--- config.mk ---
export PLATFORM = asap7
export DESIGN_NAME = if_fetch_unit
export DESIGN_NICKNAME = d
export VERILOG_FILES = /design/src/rtl/mips_pkg.sv /design/src/rtl/if_id_reg.sv /design/src/rtl/if_fetch_unit.sv
export SDC_FILE = /design/constraint.sdc
export NUM_CORES = 1
export LEC_CHECK = 0
export BUFFER_PORTS_ARGS = -buffer_cell BUFx2_ASAP7_75t_R
export CAP_MARGIN = 20
export CORE_MARGIN = 1.2
export CORE_UTILIZATION = 35
export CORNER = BC
export CTS_CLUSTER_DIAMETER = 40
export DETAILED_ROUTE_END_ITERATION = 8
export PLACE_DENSITY = 0.68
export SYNTH_ARGS = -nofsm -noshare
export SYNTH_HDL_FRONTEND = slang
export SYNTH_SLANG_ARGS = --single-unit
--- constraint.sdc ---
# times in ps, capacitances in fF
create_clock -name clk -period 230 [get_ports clk]
set_input_delay 23 -clock clk [delete_from_list [all_inputs] [get_ports clk]]
set_output_delay 23 -clock clk [all_outputs]
set_load 5 [all_outputs]
--- src/rtl/mips_pkg.sv ---
`default_nettype none
// ============================================================================
// Module      : mips_pkg
// Description : Shared constants for the MIPS pipeline front end.
// Revision    : 1.0 - initial release
// ============================================================================
package mips_pkg;

  localparam logic [31:0] RESET_PC   = 32'h0000_3000;
  localparam logic [31:0] NOP_INSTR  = 32'h0000_0000;
  localparam logic [31:0] WORD_BYTES = 32'd4;

endpackage : mips_pkg
`default_nettype wire

--- src/rtl/if_id_reg.sv ---
`default_nettype none
// ============================================================================
// Module      : if_id_reg
// Description : IF/ID pipeline register with stall (hold) and flush (squash
//               to a nop bubble). Flush overrides stall.
// Revision    : 1.0 - initial release
// ============================================================================
module if_id_reg
  import mips_pkg::*;
#(
  parameter logic [31:0] RESET_PC_VAL = mips_pkg::RESET_PC
) (
  input  logic        clk,
  input  logic        rst_n,
  input  logic        stall,
  input  logic        flush,
  input  logic [31:0] fetch_pc,
  input  logic [31:0] fetch_pc4,
  input  logic [31:0] fetch_instr,
  input  logic        fetch_oor,
  output logic [31:0] if_id_instr,
  output logic [31:0] if_id_pc,
  output logic [31:0] if_id_pc4,
  output logic        if_id_valid,
  output logic        if_id_oor
);

  logic [31:0] instr_q, instr_d;
  logic [31:0] pc_q, pc_d;
  logic [31:0] pc4_q, pc4_d;
  logic        valid_q, valid_d;
  logic        oor_q, oor_d;

  // Next-state selection: flush bubble, stall hold, or normal capture.
  always_comb begin
    instr_d = instr_q;
    pc_d    = pc_q;
    pc4_d   = pc4_q;
    valid_d = valid_q;
    oor_d   = oor_q;
    if (flush) begin
      instr_d = NOP_INSTR;
      pc_d    = fetch_pc;
      pc4_d   = fetch_pc4;
      valid_d = 1'b0;
      oor_d   = 1'b0;
    end else if (!stall) begin
      instr_d = fetch_instr;
      pc_d    = fetch_pc;
      pc4_d   = fetch_pc4;
      valid_d = 1'b1;
      oor_d   = fetch_oor;
    end
  end

  // Register bank with asynchronous reset to an empty nop slot.
  always_ff @(posedge clk or negedge rst_n) begin
    if (!rst_n) begin
      instr_q <= NOP_INSTR;
      pc_q    <= RESET_PC_VAL;
      pc4_q   <= RESET_PC_VAL + WORD_BYTES;
      valid_q <= 1'b0;
      oor_q   <= 1'b0;
    end else begin
      instr_q <= instr_d;
      pc_q    <= pc_d;
      pc4_q   <= pc4_d;
      valid_q <= valid_d;
      oor_q   <= oor_d;
    end
  end

  assign if_id_instr = instr_q;
  assign if_id_pc    = pc_q;
  assign if_id_pc4   = pc4_q;
  assign if_id_valid = valid_q;
  assign if_id_oor   = oor_q;

endmodule : if_id_reg
`default_nettype wire

--- src/rtl/if_fetch_unit.sv ---
`default_nettype none
// ============================================================================
// Module      : if_fetch_unit
// Description : IF stage - program counter, instruction memory addressing and
//               IF/ID capture with stall, redirect and flush handling.
//               Optional macro IF_PERF_CNT_EN adds fetch/stall counters.
// Revision    : 1.0 - initial release
// ============================================================================
module if_fetch_unit
  import mips_pkg::*;
#(
  parameter logic [31:0] RESET_PC = mips_pkg::RESET_PC,
  parameter int          IM_AW    = 10
) (
  input  logic             clk,
  input  logic             rst_n,
  input  logic             stall,
  input  logic             flush,
  input  logic             redirect_valid,
  input  logic [31:0]      redirect_pc,
  output logic [IM_AW-1:0] im_addr,
  input  logic [31:0]      im_instr,
  output logic [31:0]      pc,
  output logic [31:0]      if_id_instr,
  output logic [31:0]      if_id_pc,
  output logic [31:0]      if_id_pc4,
  output logic             if_id_valid,
`ifdef IF_PERF_CNT_EN
  output logic [31:0]      fetch_cnt,
  output logic [31:0]      stall_cnt,
`endif
  output logic             if_id_oor
);

  logic [31:0] pc_q, pc_d;
  logic [31:0] pc_plus4;
  logic        oor_now;
  logic [31:0] fetch_instr;

  assign pc_plus4 = pc_q + WORD_BYTES;
  assign im_addr  = pc_q[IM_AW+1:2];
  assign pc       = pc_q;

  // Out-of-range: misaligned, or upper bits leave the window RESET_PC sits in.
  assign oor_now = (pc_q[1:0] != 2'b00) ||
                   (pc_q[31:IM_AW+2] != RESET_PC[31:IM_AW+2]);

  // An out-of-range fetch is replaced by a nop so garbage never reaches ID.
  assign fetch_instr = oor_now ? NOP_INSTR : im_instr;

  // Next-PC priority: flush, redirect (even under stall), stall, sequential.
  always_comb begin
    pc_d = pc_plus4;
    if (flush) begin
      pc_d = pc_plus4;
    end else if (redirect_valid) begin
      pc_d = redirect_pc;
    end else if (stall) begin
      pc_d = pc_q;
    end
  end

  // PC register.
  always_ff @(posedge clk or negedge rst_n) begin
    if (!rst_n) begin
      pc_q <= RESET_PC;
    end else begin
      pc_q <= pc_d;
    end
  end

  if_id_reg #(
    .RESET_PC_VAL (RESET_PC)
  ) u_if_id_reg (
    .clk         (clk),
    .rst_n       (rst_n),
    .stall       (stall),
    .flush       (flush),
    .fetch_pc    (pc_q),
    .fetch_pc4   (pc_plus4),
    .fetch_instr (fetch_instr),
    .fetch_oor   (oor_now),
    .if_id_instr (if_id_instr),
    .if_id_pc    (if_id_pc),
    .if_id_pc4   (if_id_pc4),
    .if_id_valid (if_id_valid),
    .if_id_oor   (if_id_oor)
  );

`ifdef IF_PERF_CNT_EN
  logic [31:0] fetch_cnt_q, fetch_cnt_d;
  logic [31:0] stall_cnt_q, stall_cnt_d;

  // Count valid IF/ID loads and stalled (non-flushed) cycles; both wrap.
  always_comb begin
    fetch_cnt_d = fetch_cnt_q;
    stall_cnt_d = stall_cnt_q;
    if (!flush && !stall) begin
      fetch_cnt_d = fetch_cnt_q + 32'd1;
    end
    if (stall && !flush) begin
      stall_cnt_d = stall_cnt_q + 32'd1;
    end
  end

  // Performance counter registers.
  always_ff @(posedge clk or negedge rst_n) begin
    if (!rst_n) begin
      fetch_cnt_q <= 32'd0;
      stall_cnt_q <= 32'd0;
    end else begin
      fetch_cnt_q <= fetch_cnt_d;
      stall_cnt_q <= stall_cnt_d;
    end
  end

  assign fetch_cnt = fetch_cnt_q;
  assign stall_cnt = stall_cnt_q;
`endif

endmodule : if_fetch_unit
`default_nettype wire

==> metrics.md, run 1 <==
| Metric | Value |
|---|---|
| Sequential-to-total area share from yosys stat | 0.5041 |
| Final Skew | 5.245 ps |
| Final setup vio count | 0 |
| Clock tree buffer depth | 2 |
| Clk sinks | 128 |
| Required @ worst endpoint | 277 ps |
| Crit-path max FO | 7 |
| Period utilization | 0.9951 |
| CP arrival | 276 ps |
| Fin Hold WS | 2.374 ps |
| LEAKAGE | 69.70 nW |
| Antenna cells | 0 |
| Top achievable clock speed | 4369 MHz |
| First-pass GRT wire length | 4.389 mm |
| Post-synthesis adder-cell area fraction | 0 |
| Site Rows | 60 |
| Post-Route WL | 2.886 mm |
| DR WL M4 | 370 um |
| Worst vdd ir | 8854 uV |
| Chip Width | 18.98 um |
| Remaining antenna violation count | 0 |
| Initial DRC Count | 227 |
| Setup crit end kind | flip-flop |
| Share of cells above drive strength 1 | 0.4603 |
| Synthesized area per cell | 0.1405 sq um |
| Vias in the first global route | 8165 |
| FF-to-FF Start | pc[6]$_DFFE_PN0P_ |
| Tot Pwr | 0.002807 W |
| Critical Path Start Type | flip-flop |
| I/O pins | 209 |
| Crit Path Category | flip-flop to flip-flop |
| Crit path from | pc[6]$_DFFE_PN0P_ |
| Vias/cell | 6.642 |
| R2r worst-path depth | 6 |
| Die H | 18.98 um |
| Most frequent cells in the layout | BUFx2 (366), INVx1 (135), DFFASRHQNx1 (128), TIEHIx1 (128), AO21x1 (62) |
| XOR/XNOR Fraction of Synth Area | 0.01833 |
| Number of buffers created by CTS | 17 |
| Unrepaired setup endpoints after global routing | yes |
| Detailed-route DRC error count | 0 |
| Final #Nets | 1264 |
| Post-synth ARST share | 1.000 |
| RePlAce Congestion | 0.5637 |
| Synth Cell Area | 96.26 sq um |
| Vias | 8820 |
| Outcome | complete, no violations |
| Slew @ Worst Pin | 121.7 ps |
| Ys flop type | DFFASRHQNx1 |
| DIE AREA | 360.4 sq um |
| Routed WL per cell | 2.173 um |
| Critical path endpoint | u_if_id_reg.if_id_pc4[30]$_DFFE_PN0P_ |
| Max cap viols | 0 |
| Distinct cells, synth | 33 |
| Rel. slew slack | 0.6198 |
| Layout fillers | 1390 |
| Final hold vios | 0 |
| Reg2reg setup slack | 1 ps |
| Detailed placement HPWL | 2.006 mm |
| CTS root buffer | BUFx4 |
| Largest net degree at the start of global routing | 51 |
| Setup TNS | 0 ps |
| Initial Utilization | 0.3596 |
| Minimum clock period | 228.9 ps |
| Global-route usage over all layers | 0.09515 |
| PD cells | 20270 nW/um^2 |
| GRT overflow | 0 |
| Simple-Gate Fraction of Synth Area | 0.1474 |
| Max Slew Vio Count | 0 |
| DRT Pass-1 Iters | 4 |
| Largest family of logic cells by synthesized area | compound AO/OA/AOI/OAI gates |
| Clock tree from TritonCTS | done |
| Later-pin clock latency in the skew report | 63 ps |
| Core area | 267.7 sq um |
| Post-Syn Instances | 685 |
| Worst r2r dst | u_if_id_reg.if_id_pc4[30]$_DFFE_PN0P_ |
| #FFs+latches synth | 128 |
| Depth of the CTS H-tree | 4 |
| Compound-cell area share of the yosys netlist | 0.2140 |
| DRT M2 WL | 1.043 mm |
| Most common cell after layout, fill and taps aside | BUFx2 |
| Post-layout util | 0.5174 |
| Area grow syn2layout | 43.88% |
| Clk slew on worst S/H paths | 12 ps |
| Hold Path Class | input pin to async pin |
| Syn. warnings | 1 |
| I/O Buffers | 208 |
| Routed wl M3 | 1.365 mm |
critical path: stages (launching register included):
cell and delay [ps]:
DFFASRHQNx1 42, OR5x1 39, OR4x2 43, OR4x2 38, BUFx6f 16, XNOR2x2 20
AO21x1 13
power breakdown:
| part | internal [W] | switching [W] | total (W) |
|---|---|---|---|
| Clock | 0.000534 | 0.000396 | 0.000929 |
| Combinational | 0.000427 | 0.000591 | 0.00102 |
| Sequential | 0.000802 | 0.0000591 | 0.000861 |
kinds of logic after synthesis:
family,count (synthesis)
other,1
AND/OR/NAND/NOR,152
AO/OA/AOI/OAI,189
flip-flops,128
XOR/XNOR,11
buffers and inverters,204
how the worst min path moves through the flow:
stage,endpoint,slack [ps],depth (start not counted)
after floorplan,pc[12]$_DFFE_PN1P_,-3,0
after global placement,u_if_id_reg.if_id_instr[31]$_DFFE_PN0P_,36,2
after detailed placement,u_if_id_reg.if_id_instr[8]$_DFFE_PN0P_,37,2
after CTS,pc[8]$_DFFE_PN0P_,0.6,4
after global routing,pc[8]$_DFFE_PN0P_,0.7,4
final,u_if_id_reg.if_id_pc[13]$_DFFE_PN1P_,2,4
layout make-up:
| type | instances | area [sq um] | area share |
|---|---|---|---|
| Timing Repair Buffer | 432 | 32.72 | 0.2362 |
| Clock inverter | 12 | 1.560 | 0.01126 |
| Tie cell | 128 | 5.599 | 0.04043 |
| Clock buffer | 20 | 4.068 | 0.02937 |
| Multi-Input combinational cell | 352 | 36.57 | 0.2640 |
| Sequential cell | 128 | 48.52 | 0.3504 |
| Tap cell | 120 | 3.499 | 0.02527 |
| Inverter | 136 | 5.963 | 0.04306 |
synthesized netlist by cell type, types with 4 or more instances:
cell type    instances  area, sq um
OR5x1                4       0.4666
OR4x1               19        1.939
AND4x1               4       0.4082
OA22x2               8        1.166
AND2x2              16        1.400
OA211x2              6       0.6998
NOR2x1               7       0.6124
AO32x1              42        4.899
OAI21x1             12        1.400
OA21x2              36        3.674
AO21x1              62        5.424
OAI22x1              4       0.5832
OR3x1               42        3.674
DFFASRHQNx1        128        48.52
AND3x1              33        2.887
NAND2x1              9       0.7873
BUFx2               64        4.666
OR2x2                9       0.7873
INVx1              136        5.949
XNOR2x2             11        1.764
AO22x1               7       0.9185
NAND3x1              4       0.6415
AOI22x1              5       0.7290
per-stage QoR:
stage | area (sq um) | worst slack [ps] | cells
3_5_place_dp | 120.7 | 5.362 | 1132
3_3_place_gp | 120.7 | 7.527 | 1132
2_1_floorplan | 101.8 | -11.00 | 812
5_1_grt | 138.5 | -0.7762 | 1328
6_report | 138.5 | 1.130 | 1328
4_1_cts | 138.0 | 1.117 | 1323
sequential cells by signal, indices dropped and copies added (netlist names):
register and cells:
pc 32, u_if_id_reg.if_id_instr 32, u_if_id_reg.if_id_pc4 32, u_if_id_reg.if_id_pc 30, u_if_id_reg.if_id_oor 1, u_if_id_reg.if_id_valid 1
what timing repair did:
item | in CTS | in global routing
setup endpoints to repair | 0 | 27
endpoints found under the hold margin | 101 | 2
resized for setup | 0 | 6
setup buffers | 0 | 3
hold buffers | 159 | 2
metal layers:
metal | GRT usage | share of wire
M2 | 0.2258 | 0.36
M3 | 0.1851 | 0.47
M4 | 0.03063 | 0.13
M5 | 0.02615 | 0.037
M6 | 0 | 0
M7 | 0 | 0
Note: power is estimated with default switching activity, not from simulation.
==> run 2, diff against run 1 <==
--- a/config.mk
+++ b/config.mk
@@ -12,7 +12,7 @@
 export CORNER = BC
 export CTS_CLUSTER_DIAMETER = 40
 export DETAILED_ROUTE_END_ITERATION = 8
-export PLACE_DENSITY = 0.68
+export PLACE_DENSITY = 0.7
 export SYNTH_ARGS = -nofsm -noshare
 export SYNTH_HDL_FRONTEND = slang
 export SYNTH_SLANG_ARGS = --single-unit
==> metrics.md, run 2 (same netlist as run 1, synthesis figures left out) <==
| Metric | Value |
|---|---|
| DP Area | 120.7 sq um (unchanged) |
| Detailed-route DRC error count | 0 (unchanged) |
| First-pass GRT wire length | 4.424 mm (+0.80%) |
| Global-route usage over all layers | 0.09633 (+0.001177) |
| Later-pin clock latency in the skew report | 63 ps (about the same) |
| Largest net degree at the start of global routing | 34 (-33%) |
| Slew @ Worst Pin | 113.9 ps (-7.743 ps) |
| DRT Pass-1 Iters | 4 (unchanged) |
| Vias in the first global route | 8188 (+0.28%) |
| Final hold vios | 0 (unchanged) |
| Worst slack at placement | 8.380 ps (+3.019 ps) |
| CP arrival | 274 ps (-2 ps) |
| Unrepaired setup endpoints after global routing | yes |
| DRT M2 WL | 1.072 mm (+2.8%) |
| Remaining antenna violation count | 0 (unchanged) |
| Final Skew | 4.355 ps (-0.8899 ps) |
| Min-delay src | redirect_pc[28] |
| Post-layout util | 0.5198 (+0.002396) |
| Post-route setup slack | 2.494 ps (+1.365 ps) |
| Reg2reg setup slack | 2 ps (about the same) |
| Clock tree from TritonCTS | done |
| Critical Path Start Type | flip-flop |
| Crit-path max FO | 6 (-1) |
| Setup TNS | 0 ps (unchanged) |
| Multi-input gate area | 36.68 sq um (+0.32%) |
| Hold Path Class | input pin to flip-flop |
| Routed wl M3 | 1.395 mm (+2.2%) |
| Slowest CP cell | DFFASRHQNx1 |
| FF-to-FF Start | pc[2]$_DFFE_PN0P_ |
| Initial DRC Count | 256 (+13%) |
| Clk sinks | 128 (unchanged) |
| Outcome | complete, no violations |
| I/O Buffers | 208 (unchanged) |
| Post-Route WL | 2.951 mm (+2.3%) |
| Worst vdd ir | 7562 uV (-15%) |
| Crit path from | pc[2]$_DFFE_PN0P_ |
| Core area | 267.7 sq um (unchanged) |
| Clk slew on worst S/H paths | 12 ps (about the same) |
| Vias | 8919 (+1.1%) |
| Most frequent cells in the layout | BUFx2 (368), INVx1 (135), DFFASRHQNx1 (128), TIEHIx1 (128), AO21x1 (62) |
| Max cap viols | 0 (unchanged) |
| Routed WL per cell | 2.224 um (+2.3%) |
| Number of buffers created by CTS | 17 (unchanged) |
| Crit-path most repeated cell | OR4x2 |
| RePlAce Congestion | 0.5558 (-1.4%) |
| Site Rows | 60 (unchanged) |
| Rel. slew slack | 0.6440 (+0.02420) |
| Area grow syn2layout | 44.55% |
| Tot Pwr | 0.002768 W (-1.4%) |
| Antenna cells | 0 (unchanged) |
| Detailed placement HPWL | 2.029 mm (+1.2%) |
| Die H | 18.98 um (unchanged) |
| Max Slew Vio Count | 0 (unchanged) |
| GRT overflow | 0 (unchanged) |
| Cell area after layout | 139.1 sq um (+0.46%) |
| R2r worst-path depth | 6 (unchanged) |
| Most common cell after layout, fill and taps aside | BUFx2 |
| Internal Power | 0.001692 W (-4.0%) |
| Minimum clock period | 227.5 ps (-1.365 ps) |
| Hold Path Depth | 4 |
| Crit Path Category | flip-flop to flip-flop |
| LEAKAGE | 69.58 nW (-0.17%) |
| Share of cells above drive strength 1 | 0.4606 (about the same) |
| CTS root buffer | BUFx4 |
| I/O pins | 209 (unchanged) |
| DR WL M4 | 365 um (-1.4%) |
| DIE AREA | 360.4 sq um (unchanged) |
| NetSw | 0.001077 W (+3.0%) |
| Top achievable clock speed | 4395 MHz (+0.60%) |
| Comb pwr share | 0.370 (+0.008) |
| Depth of the CTS H-tree | 4 (unchanged) |
| Register Area | 48.52 sq um (unchanged) |
| Required @ worst endpoint | 277 ps (about the same) |
| PD cells | 19900 nW/um^2 (-1.8%) |
| Period utilization | 0.9892 (-0.005933) |
| Clock tree buffer depth | 2 (unchanged) |
| Setup crit end kind | flip-flop |
| CP max stage delay | 43 ps (about the same) |
| Vias/cell | 6.721 (+1.2%) |
| Clk pwr share | 0.319 (-0.012) |
| Cell breakdown of the critical path | OR5x1 -> OR4x2 -> OR4x2 -> BUFx6f -> XNOR2x2 -> AO21x1 |
| Final #Nets | 1263 (-0.079%) |
| Layout fillers | 1360 (-2.2%) |
| Chip Width | 18.98 um (unchanged) |
| Flop pwr share | 0.311 (+0.004) |
| Sw frac | 0.3889 (+0.01653) |
| Initial Utilization | 0.3596 (unchanged) |
| Final setup vio count | 0 (unchanged) |
[run 2: cell count changes in the layout (fill, tap and decap cells not counted), sizes merged]
| cell | delta |
|---|---|
| CKINVDC | +3 |
| BUF | -4 |
[run 2: metrics by stage]
step / hold WS (ps) / std cells
6_report: 2.490 / 1327
5_1_grt: 1.247 / 1327
4_1_cts: 0.6129 / 1322
3_5_place_dp: 36.90 / 1128
3_3_place_gp: 36.72 / 1128
2_1_floorplan: -2.792 / 812
[run 2: worst max-delay path, delay by kind of cell (launching register included)]
kind	cells	cell delay, ps
buffers and inverters	1	16
and+or+nand+nor	3	117
DFF	1	43
xor gates and xnor gates	1	20
AOI/OAI and AO/OA	1	13
[run 2: path summary, 6_finish.rpt]
path	end
max in group asynchronous	u_if_id_reg.if_id_pc4[13]$_DFFE_PN1P_
max	u_if_id_reg.if_id_pc4[30]$_DFFE_PN0P_
max reg2reg	u_if_id_reg.if_id_pc4[30]$_DFFE_PN0P_
min in group asynchronous	u_if_id_reg.if_id_pc4[2]$_DFFE_PN1P_
min reg2reg	u_if_id_reg.if_id_pc4[4]$_DFFE_PN0P_
min	pc[28]$_DFFE_PN0P_
[run 2: layout make-up]
class                      count  area share
sequential                   128      0.3487
multi-input combinational    352      0.2636
timing repair buffer         431      0.2366
inverter                     136     0.04286
tie                          128     0.04024
tap                          120     0.02515
clock buffer                  17     0.02421
clock inverter                15     0.01855
[run 2: what timing repair did]
item                                    4_1_cts  5_1_grt
hold buffers                                162        0
endpoints found under the setup margin        0       14
resized for setup                             0        7
endpoints found under the hold margin        98        0
setup buffers                                 0        4
[run 2: power groups by stage]
stage,Sequential (W),Clock [W],Combinational (W)
after global routing,0.000866,0.000915,0.00106
after detailed placement,0.000874,0,0.000957
after global placement,0.000873,0,0.000955
final,0.000860,0.000884,0.00102
after CTS,0.000860,0.000889,0.00102
after floorplan,0.000882,0,0.000666
[run 2: routing by layer]
metal  part of all wire  up-vias  GRT usage
M6                    0        0          0
M5                0.040        0    0.03141
M7                    0        -          0
M4                 0.12      119    0.02826
M3                 0.47      786     0.1889
M1                    -     3212          -
M2                 0.36     4802     0.2251
==> run 3, diff against run 2 <==
--- a/config.mk
+++ b/config.mk
@@ -5,7 +5,7 @@
 export SDC_FILE = /design/constraint.sdc
 export NUM_CORES = 1
 export LEC_CHECK = 0
-export BUFFER_PORTS_ARGS = -buffer_cell BUFx2_ASAP7_75t_R
+export BUFFER_PORTS_ARGS = -buffer_cell BUFx3_ASAP7_75t_R
 export CAP_MARGIN = 20
 export CORE_MARGIN = 1.2
 export CORE_UTILIZATION = 35
==> metrics.md, run 3 (same netlist as run 1, synthesis figures left out) <==
| Metric | Value |
|---|---|
| Outcome | complete, but fails checks |
| Failing checks | setup timing |
| Vias/cell | 6.751 (+0.44%) |
| Crit-path max FO | 32 (+26) |
| Site Rows | 60 (unchanged) |
| Vias | 8931 (+0.13%) |
| Post-Route WL | 2.915 mm (-1.2%) |
| Period utilization | 1.000 (+0.01130) |
| CP arrival | 276 ps (+2 ps) |
| Rel. slew slack | 0.6192 (-0.02479) |
| Final #Nets | 1259 (-0.32%) |
| Post-CTS Resized | 0 (unchanged) |
| Worst vdd ir | 8188 uV (+8.3%) |
| Setup crit end kind | flip-flop |
| Cell breakdown of the critical path | BUFx3 -> AND4x1 -> AND5x1 -> AND3x1 -> AND3x1 -> BUFx6f -> AO32x1 |
| Slowest CP cell | DFFASRHQNx1 |
| Slew @ Worst Pin | 121.9 ps (+7.934 ps) |
| Detailed placement HPWL | 2.024 mm (-0.27%) |
| Share of cells above drive strength 1 | 0.4572 (-0.003456) |
| RePlAce Congestion | 0.5584 (+0.47%) |
| Max cap viols | 0 (unchanged) |
| Unrepaired setup endpoints after global routing | yes |
| Final Skew | 4.598 ps (+0.2428 ps) |
| Area grow syn2layout | 46.12% |
| Routed WL per cell | 2.203 um (-0.92%) |
| Initial Utilization | 0.3596 (unchanged) |
| Depth of the CTS H-tree | 4 (unchanged) |
| Crit Path Category | flip-flop to flip-flop |
| DIE AREA | 360.4 sq um (unchanged) |
| DP Area | 123.5 sq um (+2.3%) |
| Top achievable clock speed | 4346 MHz (-1.1%) |
| Layout fillers | 1327 (-2.4%) |
| Max Slew Vio Count | 0 (unchanged) |
| CP max stage delay | 43 ps (about the same) |
| LEAKAGE | 73.28 nW (+5.3%) |
| Clock tree from TritonCTS | done |
| Largest net degree at the start of global routing | 36 (+5.9%) |
| Final hold vios | 0 (unchanged) |
| Crit-path most repeated cell | AND3x1 |
| Cell family with most CP delay | simple AND/OR/NAND/NOR gates |
| PD cells | 20270 nW/um^2 (+1.9%) |
| Global-route usage over all layers | 0.09641 (about the same) |
| I/O Buffers | 208 (unchanged) |
| Core area | 267.7 sq um (unchanged) |
| Post-CTS setup buffer count | 0 (unchanged) |
| Most frequent cells in the layout | BUFx3 (259), BUFx2 (163), INVx1 (135) |
| Number of buffers created by CTS | 17 (unchanged) |
| Clock tree buffer depth | 2 (unchanged) |
| Required @ worst endpoint | 276 ps (about the same) |
| Die H | 18.98 um (unchanged) |
| Initial DRC Count | 254 (-0.78%) |
| Later-pin clock latency in the skew report | 63 ps (about the same) |
| Final setup vio count | 2 (+2) |
| Clk sinks | 128 (unchanged) |
| Worst slack at placement | 8.921 ps (+0.5401 ps) |
| Detailed-route DRC error count | 0 (unchanged) |
| Antenna cells | 0 (unchanged) |
| First-pass GRT wire length | 4.418 mm (-0.14%) |
| Buf/Inv on CP | 2 (+1) |
| Critical Path Start Type | flip-flop |
| Fin Hold WS | 1.046 ps (-1.444 ps) |
| Post-route setup slack | -0.1041 ps (-2.598 ps) |
| Vias in the first global route | 8126 (-0.76%) |
| Tot Pwr | 0.002851 W (+3.0%) |
| GRT overflow | 0 (unchanged) |
| Minimum clock period | 230.1 ps (+2.598 ps) |
| Hold Path Class | input pin to async pin |
| Cell area after layout | 140.7 sq um (+1.1%) |
| Setup TNS | -0.1928 ps (-0.1928 ps) |
| CTS root buffer | BUFx4 |
| Remaining antenna violation count | 0 (unchanged) |
| I/O pins | 209 (unchanged) |
| Clk slew on worst S/H paths | 13 ps (about the same) |
| Chip Width | 18.98 um (unchanged) |
| DRT Pass-1 Iters | 4 (unchanged) |
| Most common cell after layout, fill and taps aside | BUFx3 |
==> run 3: changes by cell type in the layout (fill, tap and decap cells not counted), sizes merged <==
cell,delta
BUF,-2
INV,+2
CKINVDC,-4
==> run 3: final timing paths <==
kind / startpoint / to / slack [ps] / cells after the start
worst min-delay path: rst_n / u_if_id_reg.if_id_pc[13]$_DFFE_PN1P_ / 1 / 4
worst min register to register: u_if_id_reg.if_id_pc4[7]$_DFFE_PN0P_ / u_if_id_reg.if_id_pc4[7]$_DFFE_PN0P_ / 39 / 1
max in group asynchronous: rst_n / u_if_id_reg.if_id_pc[23]$_DFFE_PN0P_ / 147 / 5
worst max-delay path: pc[22]$_DFFE_PN0P_ / u_if_id_reg.if_id_instr[2]$_DFFE_PN0P_ / -0.1 / 7
worst max register to register: pc[22]$_DFFE_PN0P_ / u_if_id_reg.if_id_instr[2]$_DFFE_PN0P_ / -0.1 / 7
min in group clk: flush / u_if_id_reg.if_id_pc[4]$_DFFE_PN0P_ / 3 / 3
==> run 3: timing repair <==
action / CTS / global route
hold buffers: 161 / 2
hold endpoints to repair: 105 / 2
setup endpoints to repair: 0 / 7
==> run 3: metal layers <==
layer	up-vias	track usage	routed length, um	part of all wire
M3	751	0.1861	1369	0.47
M7	-	0	0	0
M1	3204	-	-	-
M4	112	0.03170	375	0.13
M2	4864	0.2271	1056	0.36
M5	0	0.02984	114	0.039
M6	0	0	0	0
==> run 3: worst register-to-register path, stage delays in order, from the launching register on <==
cell and delay (ps):
DFFASRHQNx1 43, BUFx3 19, AND4x1 23, AND5x1 30
AND3x1 21, AND3x1 21, BUFx6f 18, AO32x1 39
==> run 3: where the power goes <==
part | internal (W) | switching, W
registers | 0.000802 | 0.0000580
logic | 0.000487 | 0.000600
clock network | 0.000506 | 0.000399
==> run 3: area by class of cell <==
type / instances / area (sq um) / share of cell area
sequential: 128 / 48.52 / 0.3450
multi-input combinational: 352 / 36.55 / 0.2599
timing repair buffer: 427 / 35.27 / 0.2508
inverter: 136 / 5.963 / 0.04240
tie: 128 / 5.599 / 0.03981
clock buffer: 19 / 3.835 / 0.02726
tap: 120 / 3.499 / 0.02488
clock inverter: 13 / 1.414 / 0.01005
==> run 3: stage by stage <==
step           std cells    util
2_1_floorplan        812       -
3_3_place_gp        1128  0.4614
3_5_place_dp        1128  0.4614
4_1_cts             1321  0.5249
5_1_grt             1323  0.5254
6_report            1323  0.5254
